File: src/rtl/gpu_cmd_pkg.sv
// Shared GPU command-decode definitions: opcodes, field positions, sequencer states.
package gpu_cmd_pkg;

  localparam logic [4:0] OP_RST_ALL_MEM = 5'b11000;
  localparam logic [4:0] OP_RST_LAYERS  = 5'b11001;
  localparam logic [4:0] OP_WR_LAYER    = 5'b10001;

  localparam int OP_MSB    = 15;
  localparam int OP_LSB    = 11;
  localparam int LAYER_MSB = 8;
  localparam int LAYER_LSB = 6;
  localparam int ALL_BIT   = 5;

  typedef enum logic [1:0] {
    IDLE,
    WRITE,
    CLEAR,
    DONE
  } seq_state_e;

endpackage

File: src/rtl/layer_header_sequencer_if.sv
// Layer header RAM port: single-port, one-cycle read latency.
interface layer_header_sequencer_if #(
  parameter int HDR_W = 32
);
  logic             mem_en;
  logic             mem_we;
  logic [2:0]       mem_addr;
  logic [HDR_W-1:0] mem_wdata;
  logic [HDR_W-1:0] mem_rdata;

  modport master (
    output mem_en,
    output mem_we,
    output mem_addr,
    output mem_wdata,
    input  mem_rdata
  );

  modport slave (
    input  mem_en,
    input  mem_we,
    input  mem_addr,
    input  mem_wdata,
    output mem_rdata
  );
endinterface

File: src/rtl/layer_hdr_port_arb.sv
// RAM port arbiter: renderer reads win, but a pending command write is forced
// through after STARVE_MAX consecutive read grants.
module layer_hdr_port_arb #(
  parameter int HDR_W      = 32,
  parameter int STARVE_MAX = 4
) (
  input  logic                      clk,
  input  logic                      rst_n,
  input  logic                      wr_pend,
  input  logic [2:0]                wr_addr,
  input  logic [HDR_W-1:0]          wr_data,
  input  logic                      rd_req,
  input  logic [2:0]                rd_layer,
  output logic                      rd_gnt,
  output logic                      wr_issue,
  layer_header_sequencer_if.master  mem
);

  localparam logic [3:0] STARVE_LIM = 4'(STARVE_MAX);

  logic [3:0] starve_cnt_q;
  logic [3:0] starve_cnt_d;

  // Grant decision, starve counter update and RAM port mux.
  always_comb begin
    rd_gnt        = rd_req && (starve_cnt_q < STARVE_LIM);
    wr_issue      = wr_pend && !rd_gnt;
    starve_cnt_d  = '0;
    if (wr_pend && rd_gnt) begin
      starve_cnt_d = starve_cnt_q + 4'd1;
    end
    mem.mem_en    = rd_gnt || wr_issue;
    mem.mem_we    = wr_issue;
    mem.mem_addr  = wr_issue ? wr_addr : rd_layer;
    mem.mem_wdata = wr_issue ? wr_data : '0;
  end

  // Starve counter register.
  always_ff @(posedge clk or negedge rst_n) begin
    if (!rst_n) begin
      starve_cnt_q <= '0;
    end else begin
      starve_cnt_q <= starve_cnt_d;
    end
  end

endmodule

File: src/rtl/layer_header_sequencer.sv
// Layer header command sequencer: decodes write/clear/clear-all commands and
// drives the header RAM through the shared port arbiter.
module layer_header_sequencer
  import gpu_cmd_pkg::*;
#(
  parameter int               HDR_W      = 32,
  parameter logic [HDR_W-1:0] CLEAR_VAL  = '0,
  parameter int               STARVE_MAX = 4
) (
  input  logic                      clk,
  input  logic                      rst_n,
  input  logic                      cmd_valid,
  output logic                      cmd_ready,
  input  logic [15:0]               cmd_word,
  input  logic [HDR_W-1:0]          cmd_data,
  input  logic                      rd_req,
  input  logic [2:0]                rd_layer,
  output logic                      rd_gnt,
  output logic                      rd_valid,
  output logic [HDR_W-1:0]          rd_data,
  output logic                      busy,
  output logic                      done,
  output logic                      cmd_ignored,
  layer_header_sequencer_if.master  mem
);

  seq_state_e       state_q, state_d;
  logic [2:0]       layer_q, layer_d;
  logic [HDR_W-1:0] data_q, data_d;
  logic [2:0]       clr_cnt_q, clr_cnt_d;
  logic             ign_q, ign_d;
  logic             rd_valid_q;

  logic             accept;
  logic             wr_pend;
  logic             wr_issue;
  logic [2:0]       wr_addr;
  logic [HDR_W-1:0] wr_data;
  logic             unused_cmd_bits;

  assign unused_cmd_bits = ^{cmd_word[10:9], cmd_word[4:0]};

  assign cmd_ready   = (state_q == IDLE) || (state_q == DONE);
  assign busy        = (state_q == WRITE) || (state_q == CLEAR);
  assign done        = (state_q == DONE);
  assign cmd_ignored = ign_q;
  assign accept      = cmd_valid && cmd_ready;
  assign wr_pend     = busy;
  assign wr_addr     = (state_q == CLEAR) ? clr_cnt_q : layer_q;
  assign wr_data     = (state_q == CLEAR) ? CLEAR_VAL : data_q;
  assign rd_valid    = rd_valid_q;
  // RAM output is already the registered read result; mask it outside rd_valid.
  assign rd_data     = rd_valid_q ? mem.mem_rdata : '0;

  layer_hdr_port_arb #(
    .HDR_W      (HDR_W),
    .STARVE_MAX (STARVE_MAX)
  ) u_arb (
    .clk      (clk),
    .rst_n    (rst_n),
    .wr_pend  (wr_pend),
    .wr_addr  (wr_addr),
    .wr_data  (wr_data),
    .rd_req   (rd_req),
    .rd_layer (rd_layer),
    .rd_gnt   (rd_gnt),
    .wr_issue (wr_issue),
    .mem      (mem)
  );

  // Next-state: progress current operation, then decode a newly accepted command.
  always_comb begin
    state_d   = state_q;
    layer_d   = layer_q;
    data_d    = data_q;
    clr_cnt_d = clr_cnt_q;
    ign_d     = 1'b0;
    case (state_q)
      WRITE: if (wr_issue) state_d = DONE;
      CLEAR: begin
        if (wr_issue) begin
          if (clr_cnt_q == 3'd7) state_d = DONE;
          else                   clr_cnt_d = clr_cnt_q + 3'd1;
        end
      end
      DONE:    state_d = IDLE;
      default: ;
    endcase
    if (accept) begin
      layer_d   = cmd_word[LAYER_MSB:LAYER_LSB];
      clr_cnt_d = '0;
      case (cmd_word[OP_MSB:OP_LSB])
        OP_RST_ALL_MEM: state_d = CLEAR;
        OP_RST_LAYERS: begin
          if (cmd_word[ALL_BIT]) begin
            state_d = CLEAR;
          end else begin
            state_d = WRITE;
            data_d  = CLEAR_VAL;
          end
        end
        OP_WR_LAYER: begin
          state_d = WRITE;
          data_d  = cmd_data;
        end
        default: begin
          state_d = IDLE;
          ign_d   = 1'b1;
        end
      endcase
    end
  end

  // Sequencer registers and read-valid pipeline.
  always_ff @(posedge clk or negedge rst_n) begin
    if (!rst_n) begin
      state_q    <= IDLE;
      layer_q    <= '0;
      data_q     <= '0;
      clr_cnt_q  <= '0;
      ign_q      <= 1'b0;
      rd_valid_q <= 1'b0;
    end else begin
      state_q    <= state_d;
      layer_q    <= layer_d;
      data_q     <= data_d;
      clr_cnt_q  <= clr_cnt_d;
      ign_q      <= ign_d;
      rd_valid_q <= rd_gnt;
    end
  end

endmodule

File: src/flat_wrapper.sv
// flat-port wrapper written by rule: the top's interface ports become plain ports
module layer_header_sequencer_flat import gpu_cmd_pkg::*;
#(
  parameter int               HDR_W      = 32,
  parameter logic [HDR_W-1:0] CLEAR_VAL  = '0,
  parameter int               STARVE_MAX = 4
)
  (clk, rst_n, cmd_valid, cmd_ready, cmd_word, cmd_data, rd_req, rd_layer, rd_gnt, rd_valid, rd_data, busy, done, cmd_ignored, mem_mem_en, mem_mem_we, mem_mem_addr, mem_mem_wdata, mem_mem_rdata);
  layer_header_sequencer_if #(.HDR_W(HDR_W)) mem_i ();
  input  logic clk;
  input  logic rst_n;
  input  logic cmd_valid;
  output logic cmd_ready;
  input  logic [15:0] cmd_word;
  input  logic [HDR_W-1:0] cmd_data;
  input  logic rd_req;
  input  logic [2:0] rd_layer;
  output logic rd_gnt;
  output logic rd_valid;
  output logic [HDR_W-1:0] rd_data;
  output logic busy;
  output logic done;
  output logic cmd_ignored;
  output wire logic [$bits(mem_i.mem_en)-1:0] mem_mem_en;
  output wire logic [$bits(mem_i.mem_we)-1:0] mem_mem_we;
  output wire logic [$bits(mem_i.mem_addr)-1:0] mem_mem_addr;
  output wire logic [$bits(mem_i.mem_wdata)-1:0] mem_mem_wdata;
  input wire logic [$bits(mem_i.mem_rdata)-1:0] mem_mem_rdata;
  assign mem_mem_en = mem_i.mem_en;
  assign mem_mem_we = mem_i.mem_we;
  assign mem_mem_addr = mem_i.mem_addr;
  assign mem_mem_wdata = mem_i.mem_wdata;
  assign mem_i.mem_rdata = mem_mem_rdata;
  layer_header_sequencer #(.HDR_W(HDR_W), .CLEAR_VAL(CLEAR_VAL), .STARVE_MAX(STARVE_MAX)) u_core (.clk(clk), .rst_n(rst_n), .cmd_valid(cmd_valid), .cmd_ready(cmd_ready), .cmd_word(cmd_word), .cmd_data(cmd_data), .rd_req(rd_req), .rd_layer(rd_layer), .rd_gnt(rd_gnt), .rd_valid(rd_valid), .rd_data(rd_data), .busy(busy), .done(done), .cmd_ignored(cmd_ignored), .mem(mem_i));
endmodule
File: config.mk
export PLATFORM = ihp-sg13g2
export DESIGN_NAME = layer_header_sequencer_flat
export DESIGN_NICKNAME = d
export VERILOG_FILES = /design/src/rtl/gpu_cmd_pkg.sv /design/src/rtl/layer_header_sequencer_if.sv /design/src/rtl/layer_hdr_port_arb.sv /design/src/rtl/layer_header_sequencer.sv /design/src/flat_wrapper.sv
export SDC_FILE = /design/constraint.sdc
export NUM_CORES = 1
export LEC_CHECK = 0
export BUFFER_PORTS_ARGS = -buffer_cell sg13g2_buf_2
export CORE_ASPECT_RATIO = 2
export CORE_MARGIN = 20
export CORE_UTILIZATION = 41
export CTS_CLUSTER_DIAMETER = 30
export DETAILED_ROUTE_END_ITERATION = 10
export PLACE_DENSITY = 0.78
export SYNTH_ARGS = -nofsm -noshare
export SYNTH_HDL_FRONTEND = slang
export SYNTH_SLANG_ARGS = --single-unit
File: constraint.sdc
create_clock -name clk -period 1.06 [get_ports clk]
set_input_delay 0.053 -clock clk [delete_from_list [all_inputs] [get_ports clk]]
set_output_delay 0.053 -clock clk [all_outputs]
set_load 0.1 [all_outputs]
==> results of run 1 <==
registers in the layout, summed over array words and instances (netlist names):
name	flops
u_core.clr_cnt_q	3
u_core.cmd_ignored	1
u_core.data_q	32
u_core.layer_q	3
u_core.rd_valid	1
u_core.state_q	2
u_core.u_arb.starve_cnt_q	3
cell families (layout without fill, tap and decap cells):
family / Yosys count / after routing / synth area share
AO/OA/AOI/OAI: 83 / 83 / 0.175
XOR/XNOR: 2 / 2 / 0.00645
buffers and inverters: 61 / 261 / 0.0996
flip-flops: 45 / 45 / 0.490
multiplexers: 4 / 4 / 0.0161
AND/OR/NAND/NOR: 106 / 106 / 0.213
cell usage in the layout, fill, tap and decap left out, drive strengths merged:
master | netlist | layout
nand2 | 5 | 5
nand3b | 2 | 2
and4 | 2 | 2
a22oi | 4 | 4
and2 | 66 | 66
mux2 | 4 | 4
nor2 | 9 | 9
inv | 38 | 41
nor3 | 3 | 3
nor2b | 3 | 3
a21o | 1 | 1
nand2b | 7 | 7
nand4 | 3 | 3
dfrbpq | 45 | 45
buf | 23 | 220
xnor2 | 2 | 2
o21ai | 68 | 68
a221oi | 4 | 4
or2 | 1 | 1
a21oi | 6 | 6
nand3 | 5 | 5
worst register-to-register path: stages (launching register included):
cell and delay [ps]:
dfrbpq_2 210, xnor2_1 130, nand4_1 160, or2_2 260, buf_8 130, o21ai_1 110
layer usage:
layer | vias up | global-route usage
Metal1 | 1420 | -
Metal2 | 1289 | 0.271
Metal3 | 96 | 0.110
Metal4 | 0 | 0.00151
Metal5 | - | 0
how the worst max path moves through the flow:
stage,start,endpoint,slack [ps],cells past startpoint
6_report,u_core.u_arb.starve_cnt_q[2],mem_mem_wdata[26],-70,8
2_1_floorplan,u_core.state_q[0],u_core.data_q[0],-830,8
4_1_cts,u_core.u_arb.starve_cnt_q[2],mem_mem_wdata[30],-80,8
3_3_place_gp,u_core.state_q[1],u_core.data_q[30],20,6
3_5_place_dp,u_core.state_q[1],u_core.data_q[25],-70,6
5_1_grt,u_core.u_arb.starve_cnt_q[2],mem_mem_wdata[26],-140,8
timing repair:
action	in CTS	in global routing
pin swaps	10	9
gates cloned	0	0
endpoints found under the setup margin	62	72
gates resized for setup	38	12
setup buffers	6	3
area by class of cell:
cell class / count / area, um2
clock buffers: 9 / 212
clock inverters: 3 / 16.3
flip-flops and latches: 45 / 2210
inverters: 38 / 216
multi-input cells: 195 / 1940
repair buffers: 211 / 3740
fillers: 380 / 2210
per-stage QoR:
step | cells | util
floorplan | 301 | -
global placement | 480 | 0.728
detailed placement | 480 | 0.728
CTS | 498 | 0.781
global route | 501 | 0.790
finish | 501 | 0.790
power by group:
| part | internal, mW | total, mW | switching [mW] |
|---|---|---|---|
| clock | 0.632 | 1.07 | 0.435 |
| combinational | 1.02 | 2.32 | 1.30 |
| sequential | 3.00 | 3.21 | 0.211 |
| total | 4.65 | 6.59 | 1.94 |
==> results by group, run 1 <==
Clocking
  – CTS Hold Bufs: 0
  – CTS buffer count: 9
  – CTS clk-pin slew, worst paths: ~30 ps
  – Clk Latency, worst-skew pair: 170 ps
  – Root Driver: buf_8
  – Max Buffers Root-to-Sink: 2
  – # clock sinks: 45
  – CTS tree: done
  – CTS H-tree lvls: 3

Placed design
  – Port Buffers: between 150 and 200
  – Dpl ws: -68.0 ps
  – DP HPWL: roughly 12 mm
  – Area after DPL: 0.00768 mm2
  – Global placement routability congestion: 0.533

Drt
  – Metal4 wire len: approximately 550 um
  – Max layer used: Metal4
  – Total wire length: 14.5 mm
  – WL Metal2: 8.61 mm
  – DR iter-0 viols: 203
  – Wire per inst: 29.0 um
  – Vias per Instance: 5.60
  – DRT antenna net count: 0
  – DRC viols: 0
  – Metal3 WL post-DR: 5.37 mm
  – DR pass1 iterations: 4
  – Vias: 2805

Worst setup path
  – Max stage delay on crit path: 170 ps
  – R2R Path Start: u_core.state_q[1]
  – Worst R2R Setup Slack: -70 ps
  – Most frequent CP cell: buf_16
  – Delay-heaviest family, CP: buffers and inverters
  – Arrival time of the worst setup path: 1080 ps
  – R2R Path End: u_core.data_q[25]
  – Depth of the most critical reg-to-reg path: 5
  – Crit end category: primary output
  – Worst-path cell chain: nand2b_2 -> buf_2 -> inv_4 -> nor2_2 -> buf_8 -> buf_16 -> and2_2 -> buf_16
  – Crit path launch type: flip-flop
  – WP data required: between 1000 and 1500 ps
  – CP max stage cell: dfrbpq_1
  – Worst Path Buf+Inv: 5
  – Crit-path max FO: 8
  – Crit Path Category: reg2out

Synth
  – Synth area leaders: dfrbpq_1 (49%), o21ai_1 (14%), and2_1 (13%), inv_1 (4.6%), buf_1 (2.7%)
  – Share of the synthesized area in the top cell type: 0.490
  – Post-synth top area cell: dfrbpq_1
  – Ys flop type: dfrbpq_1
  – Synth unique cells: 24
  – Syn Nets: a little under 400
  – Post-synth top cells: o21ai_1 (68), and2_1 (66), dfrbpq_1 (45), inv_1 (38), buf_1 (17)
  – Number of synthesized register bits: 45
  – Proportion of synthesized chip area in sequential cells: 0.490
  – Avg Cell Area, Syn: 14.9 um2
  – Most instantiated library cell after synthesis: o21ai_1
  – Mapped Cells: ~300
  – Synth Warn #: 1
  – Synthesized area: about 0.0045 mm2

Die
  – Die X: 114 um
  – Full die area: 0.0215 mm2
  – N_taps: 0
  – Initial core utilization: 0.427
  – Core ar.: between 0.01 and 0.015 mm2
  – Die H: 188 um
  – FP Rows: 38
  – Number of primary I/O pins: 162

Flow run
  – Max-cap violations: 0

Power
  – Static leakage: 265 nW
  – PD cells: 791 mW/mm2
  – Peak supply drop: 34700 uV
  – Overall Power: 6.59 mW

STA
  – Fin crit share: 1.07
  – Pins over their fanout limit: 0
  – # setup viols final: 64
  – Max Fclk: 883 MHz
  – Clk_skew: approximately 2.1 ps
  – Crit path time final: 1130 ps
  – Sum Neg Setup Slack: -2170 ps
  – Final Hold Fails: 0
  – Unrepaired setup endpoints after global routing: yes
  – Slew Viols, Final: 0
  – Setup slack after layout: -72.5 ps
  – Hold_ws: 51.7 ps
  – Relative slew slack: 0.908
  – Worst Max-Slew Pin Slew: 230 ps

Worst hold path
  – Hold path depth: 3
  – Hold Path Sink: u_core.data_q[11]
  – Hold Startpoint: cmd_data[11]
  – Hold WC Path Type: in2reg

Global route
  – Number of global-route vias before repair: 2631
  – Pin count of the biggest net entering global routing: 9
  – GRT overflow: 0
  – Global-route wire length before repair: 20.7 mm
  – Initial antenna violation count: 0
  – Total Routing Usage GR: 0.0915

Layout
  – Nets: 587
  – N_diodes: 0
  – Syn-to-layout area delta: 85.3%
  – Fraction of layout cells with a size suffix above 1: 0.479
  – Fin area: 0.00834 mm2

Run status
  – Status: finished with violations
  – Failing checks: setup timing
Note: power is estimated with default switching activity, not from simulation.
==> run 2, diff against run 1 <==
REMOVE_ABC_BUFFERS = 1   (was unset)
==> results by group, run 2 (same netlist as run 1, synthesis figures left out) <==
STA
  – Clk_skew: ~5.4 ps
  – Unrepaired setup endpoints after global routing: yes
  – Max Fclk: 785 MHz
  – Crit path time final: approximately 1300 ps
  – Worst Max-Slew Pin Slew: 287 ps
  – Pins over their fanout limit: 0
  – Fin crit share: 1.20
  – # setup viols final: 68
  – Setup slack after layout: -214 ps
  – Slew Viols, Final: 0
  – Final Hold Fails: 0
  – Relative slew slack: 0.886
  – Sum Neg Setup Slack: -8930 ps

Placed design
  – Port Buffers: ~150
  – Global placement routability congestion: 0.537
  – DP HPWL: 12.2 mm
  – Inst Count DP: 481
  – Area after DPL: about 0.0074 mm2

Drt
  – DR iter-0 viols: 237
  – Wire per inst: 31.8 um
  – Vias: 3011
  – DRC viols: 0
  – DR pass1 iterations: 4
  – Total wire length: roughly 16 mm
  – Vias per Instance: 5.88
  – DRT antenna net count: 0

Global route
  – GRT overflow: 0
  – Metal4 usage: 0.00995
  – Pin count of the biggest net entering global routing: 9
  – Metal2 Usage GRT: 0.272
  – Global-route wire length before repair: 21.5 mm
  – Total Routing Usage GR: 0.0957
  – Number of global-route vias before repair: between 2000 and 3000
  – Gr busiest metal: Metal2
  – Initial antenna violation count: 0
  – Grt Metal3 use: 0.118

Worst setup path
  – Worst Path Buf+Inv: 2
  – Delay-heaviest family, CP: simple AND/OR/NAND/NOR gates
  – CP Launch Point: u_core.state_q[1]
  – Crit end category: flip-flop
  – Worst-path cell chain: buf_2 -> xnor2_1 -> nand4_1 -> or2_2 -> buf_8 -> o21ai_1
  – Crit-path max FO: 8
  – CP max stage cell: or2_2
  – Max stage delay on crit path: 280 ps
  – Crit path launch type: flip-flop
  – Arrival time of the worst setup path: 1300 ps
  – Crit Path Category: reg2reg
  – R2R Path Start: u_core.state_q[1]
  – WP data required: 1080 ps

Layout
  – Final Non-Filler Cells: 512
  – Fillers: about 380
  – Fraction of layout cells with a size suffix above 1: 0.475
  – Post-Route Utilization: 0.788
  – Nets: around 600
  – Syn-to-layout area delta: 84.6%
  – N_diodes: 0
  – Most common cell after layout, fill and taps aside: buf_2
  – Fin area: a little over 0.008 mm2
  – Top reg by flops: u_core.data_q
  – Max reg flops: 32
  – Commonest cells after routing, fill and taps aside: buf_2 (119), o21ai_1 (68), dfrbpq_1 (42)

Die
  – Core ar.: about 0.011 mm2
  – Full die area: between 0.02 and 0.025 mm2
  – N_taps: 0
  – Die H: 188 um
  – FP Rows: 38
  – Number of primary I/O pins: 162
  – Die X: 114 um
  – Initial core utilization: 0.427

Power
  – Peak supply drop: around 18000 uV
  – Static leakage: 262 nW
  – PD cells: about 800 mW/mm2

Clocking
  – CTS clk-pin slew, worst paths: 30 ps
  – # clock sinks: 45
  – CTS buffer count: 9
  – Clk Latency, worst-skew pair: 180 ps
  – CTS H-tree lvls: 3
  – Root Driver: buf_8
  – Max Buffers Root-to-Sink: 2
  – CTS tree: done

Flow run
  – Max-cap violations: 0

Worst hold path
  – Hold Startpoint: cmd_data[22]
  – Hold WC Path Type: in2reg

Run status
  – Status: finished with violations
  – Failing checks: setup timing
-- run 2: cell types whose count changed in the layout (fill, tap and decap cells not counted) --
cell / change
buf_4: +11
buf_2: +4
buf_8: -4
buf_1: +3
buf_16: -3
inv_1: +2
and2_1: +1
and2_2: -1
inv_2: -1
inv_4: -1
nand2_1: +1
nand2_2: -1
nor2b_1: +1
nor2b_2: -1
-- run 2: final cells by class --
| type | instances | area, um2 | area share |
|---|---|---|---|
| timing repair buffer | 222 | 3730 | 0.449 |
| sequential | 45 | 2210 | 0.266 |
| multi-input combinational | 195 | 1930 | 0.232 |
| clock buffer | 9 | 212 | 0.0256 |
| inverter | 38 | 209 | 0.0251 |
| clock inverter | 3 | 16.3 | 0.00197 |
-- run 2: final timing paths --
kind	endpoint	slack (ps)	cells past startpoint
min in group asynchronous	u_core.data_q[17]	100	1
max in group asynchronous	u_core.data_q[31]	520	3
min reg2reg	u_core.data_q[22]	290	2
max reg2reg	u_core.data_q[7]	-210	6
max	u_core.data_q[7]	-210	6
min	u_core.data_q[22]	50	3
-- run 2: where the power goes --
group	internal (mW)	switching, mW
Sequential	3.00	0.221
Clock	0.632	0.450
Combinational	1.00	1.37
-- run 2: per-stage QoR --
step	power [mW]	hold WS, ps	setup WS, ps
final	6.67	50.5	-214
after global routing	6.87	40.0	-261
after CTS	6.47	42.6	-130
after detailed placement	5.30	230	-46.8
after global placement	5.21	229	1.10
after floorplan	4.37	125	-2310
-- run 2: repair_timing --
item / in CTS / in global routing
pin swaps: 13 / 11
setup endpoints to repair: 70 / 83
hold endpoints to repair: 0 / 0
hold buffers: 0 / 0
setup buffers: 15 / 5
gates resized for setup: 74 / 32
-- run 2: worst reg2reg max path, stage delays in order (launching register included) --
cell and delay [ps]:
dfrbpq_2 190, buf_2 80, xnor2_1 120, nand4_1 180
or2_2 280, buf_8 130, o21ai_1 140
-- run 2: routing by layer --
| layer | share of wire | wire [um] | vias to the layer above |
|---|---|---|---|
| Metal1 | - | - | 1437 |
| Metal2 | 0.56 | 9160 | 1411 |
| Metal3 | 0.37 | 6040 | 163 |
| Metal4 | 0.065 | 1060 | 0 |
| Metal5 | 0 | 0 | - |
==> run 3, diff against run 2 <==
CORE_UTILIZATION = 46   (was 41)
PLACE_DENSITY = 0.82   (was 0.78)
clock period = 1.2 ns   (was 1.06 ns; I/O delays follow)
==> results by group, run 3 (same netlist as run 1, synthesis figures left out) <==
Worst hold path
  – Hold Startpoint: cmd_data[25]
  – Hold WC Path Type: in2reg
  – Hold Path Sink: u_core.data_q[25]
  – Hold path depth: 3

Power
  – Overall Power: roughly 5.2 mW
  – PD cells: 666 mW/mm2
  – Peak supply drop: 6610 uV
  – Static leakage: 209 nW

Placed design
  – Dpl ws: 15.2 ps
  – Global placement routability congestion: 0.609
  – DP HPWL: 12.0 mm
  – Port Buffers: 154
  – Area after DPL: 0.00718 mm2

STA
  – Clk_skew: 3.17 ps
  – Pins over their fanout limit: 0
  – Max Fclk: 851 MHz
  – Unrepaired setup endpoints after global routing: yes
  – Hold_ws: ~8 ps
  – Fin crit share: 0.979
  – Sum Neg Setup Slack: 0 ps
  – Final Hold Fails: 0
  – Crit path time final: 1170 ps
  – # setup viols final: 0
  – Relative slew slack: 0.904
  – Setup slack after layout: 25.0 ps
  – Worst Max-Slew Pin Slew: roughly 240 ps
  – Slew Viols, Final: 0

Layout
  – Fillers: 335
  – Max reg flops: 32
  – Commonest cells after routing, fill and taps aside: buf_2 (114), o21ai_1 (68), dfrbpq_1 (43)
  – Top reg by flops: u_core.data_q
  – Syn-to-layout area delta: 74.0%
  – Multi-input logic area: 0.00192 mm2
  – Fraction of layout cells with a size suffix above 1: 0.428
  – Sequential standard cell area: 0.00221 mm2
  – Fin area: about 0.0078 mm2
  – Nets: approximately 600
  – N_diodes: 0
  – Most common cell after layout, fill and taps aside: buf_2

Die
  – Number of primary I/O pins: 162
  – Die X: 110 um
  – Core ar.: 0.00947 mm2
  – FP Rows: 36
  – Full die area: 0.0198 mm2
  – Die H: 180 um
  – Initial core utilization: 0.475
  – N_taps: 0

Worst setup path
  – Crit end category: primary output
  – CP Launch Point: u_core.u_arb.starve_cnt_q[2]
  – Crit path launch type: flip-flop
  – WP data required: approximately 1100 ps
  – R2R Path Start: u_core.state_q[1]
  – Depth of the most critical reg-to-reg path: 6
  – Arrival time of the worst setup path: 1110 ps
  – R2R Path End: u_core.data_q[10]
  – Worst R2R Setup Slack: 60 ps
  – Crit-path max FO: 7
  – Crit Path Category: reg2out

Clocking
  – Max Buffers Root-to-Sink: 2
  – CTS clk-pin slew, worst paths: roughly 50 ps
  – Clk Latency, worst-skew pair: about 220 ps
  – CTS tree: done
  – CTS buffer count: 9
  – # clock sinks: 45
  – Root Driver: buf_4
  – CTS H-tree lvls: 3

Global route
  – Initial antenna violation count: 0
  – Total Routing Usage GR: 0.0986
  – Metal4 usage: 0.00377
  – Metal2 Usage GRT: 0.289
  – Pin count of the biggest net entering global routing: 9
  – Gr busiest metal: Metal2
  – Global-route wire length before repair: between 20 and 25 mm
  – Number of global-route vias before repair: 2699
  – Grt Metal3 use: 0.127
  – GRT overflow: 0

Drt
  – DR iter-0 viols: 237
  – Vias: 2950
  – DR pass1 iterations: 4
  – Vias per Instance: 5.80
  – DRC viols: 0
  – Wire per inst: 29.6 um
  – Total wire length: between 15 and 20 mm
  – DRT antenna net count: 0

Run status
  – Status: complete, no violations

Flow run
  – Max-cap violations: 0
## run 3: cell count changes in the layout (fill, tap and decap cells not counted), sizes merged
| cell | previous run | this run |
|---|---|---|
| dlygate4sd3 | 0 | 8 |
| buf | 231 | 220 |
## run 3: power breakdown
group | switching, mW | internal, mW
Clock | 0.327 | 0.283
Sequential | 0.189 | 2.64
Combinational | 1.12 | 0.650
Total | 1.64 | 3.57
## run 3: final cells by class
type / count / area share
flip-flops and latches: 45 / 0.282
clock inverters: 3 / 0.00209
inverters: 38 / 0.0267
clock buffers: 9 / 0.0167
multi-input cells: 195 / 0.245
repair buffers: 219 / 0.427
## run 3: how the worst max path moves through the flow
stage / slack, ps / cells after the start / endpoint
floorplan: -2170 / 4 / u_core.data_q[0]
global placement: 100 / 7 / u_core.data_q[10]
detailed placement: 20 / 7 / u_core.data_q[22]
CTS: -8 / 7 / mem_mem_addr[1]
global route: -60 / 6 / mem_mem_addr[1]
finish: 30 / 6 / mem_mem_addr[0]
## run 3: what timing repair did
action,CTS,global route
setup endpoints to repair,36,70
setup buffers,6,7
hold endpoints to repair,4,4
hold buffers,4,4
pin swaps,2,7
resized for setup,30,45
## run 3: critical path: stages (launching register included)
cell and delay [ps]:
dfrbpq_1 180, nand2b_2 100, buf_4 120, nand3_1 170, a21o_1 150, nand3_1 60
buf_8 120
## run 3: stage by stage
| stage | instances | utilization |
|---|---|---|
| floorplan | 278 | - |
| global placement | 477 | 0.758 |
| detailed placement | 477 | 0.758 |
| CTS | 498 | 0.794 |
| global route | 509 | 0.826 |
| finish | 509 | 0.826 |
## run 3: metal layers
layer / up-vias / part of all wire / wire length, um
Metal5: - / 0 / 0
Metal4: 0 / 0.068 / 1030
Metal3: 170 / 0.38 / 5670
Metal2: 1351 / 0.56 / 8400
Metal1: 1429 / - / -
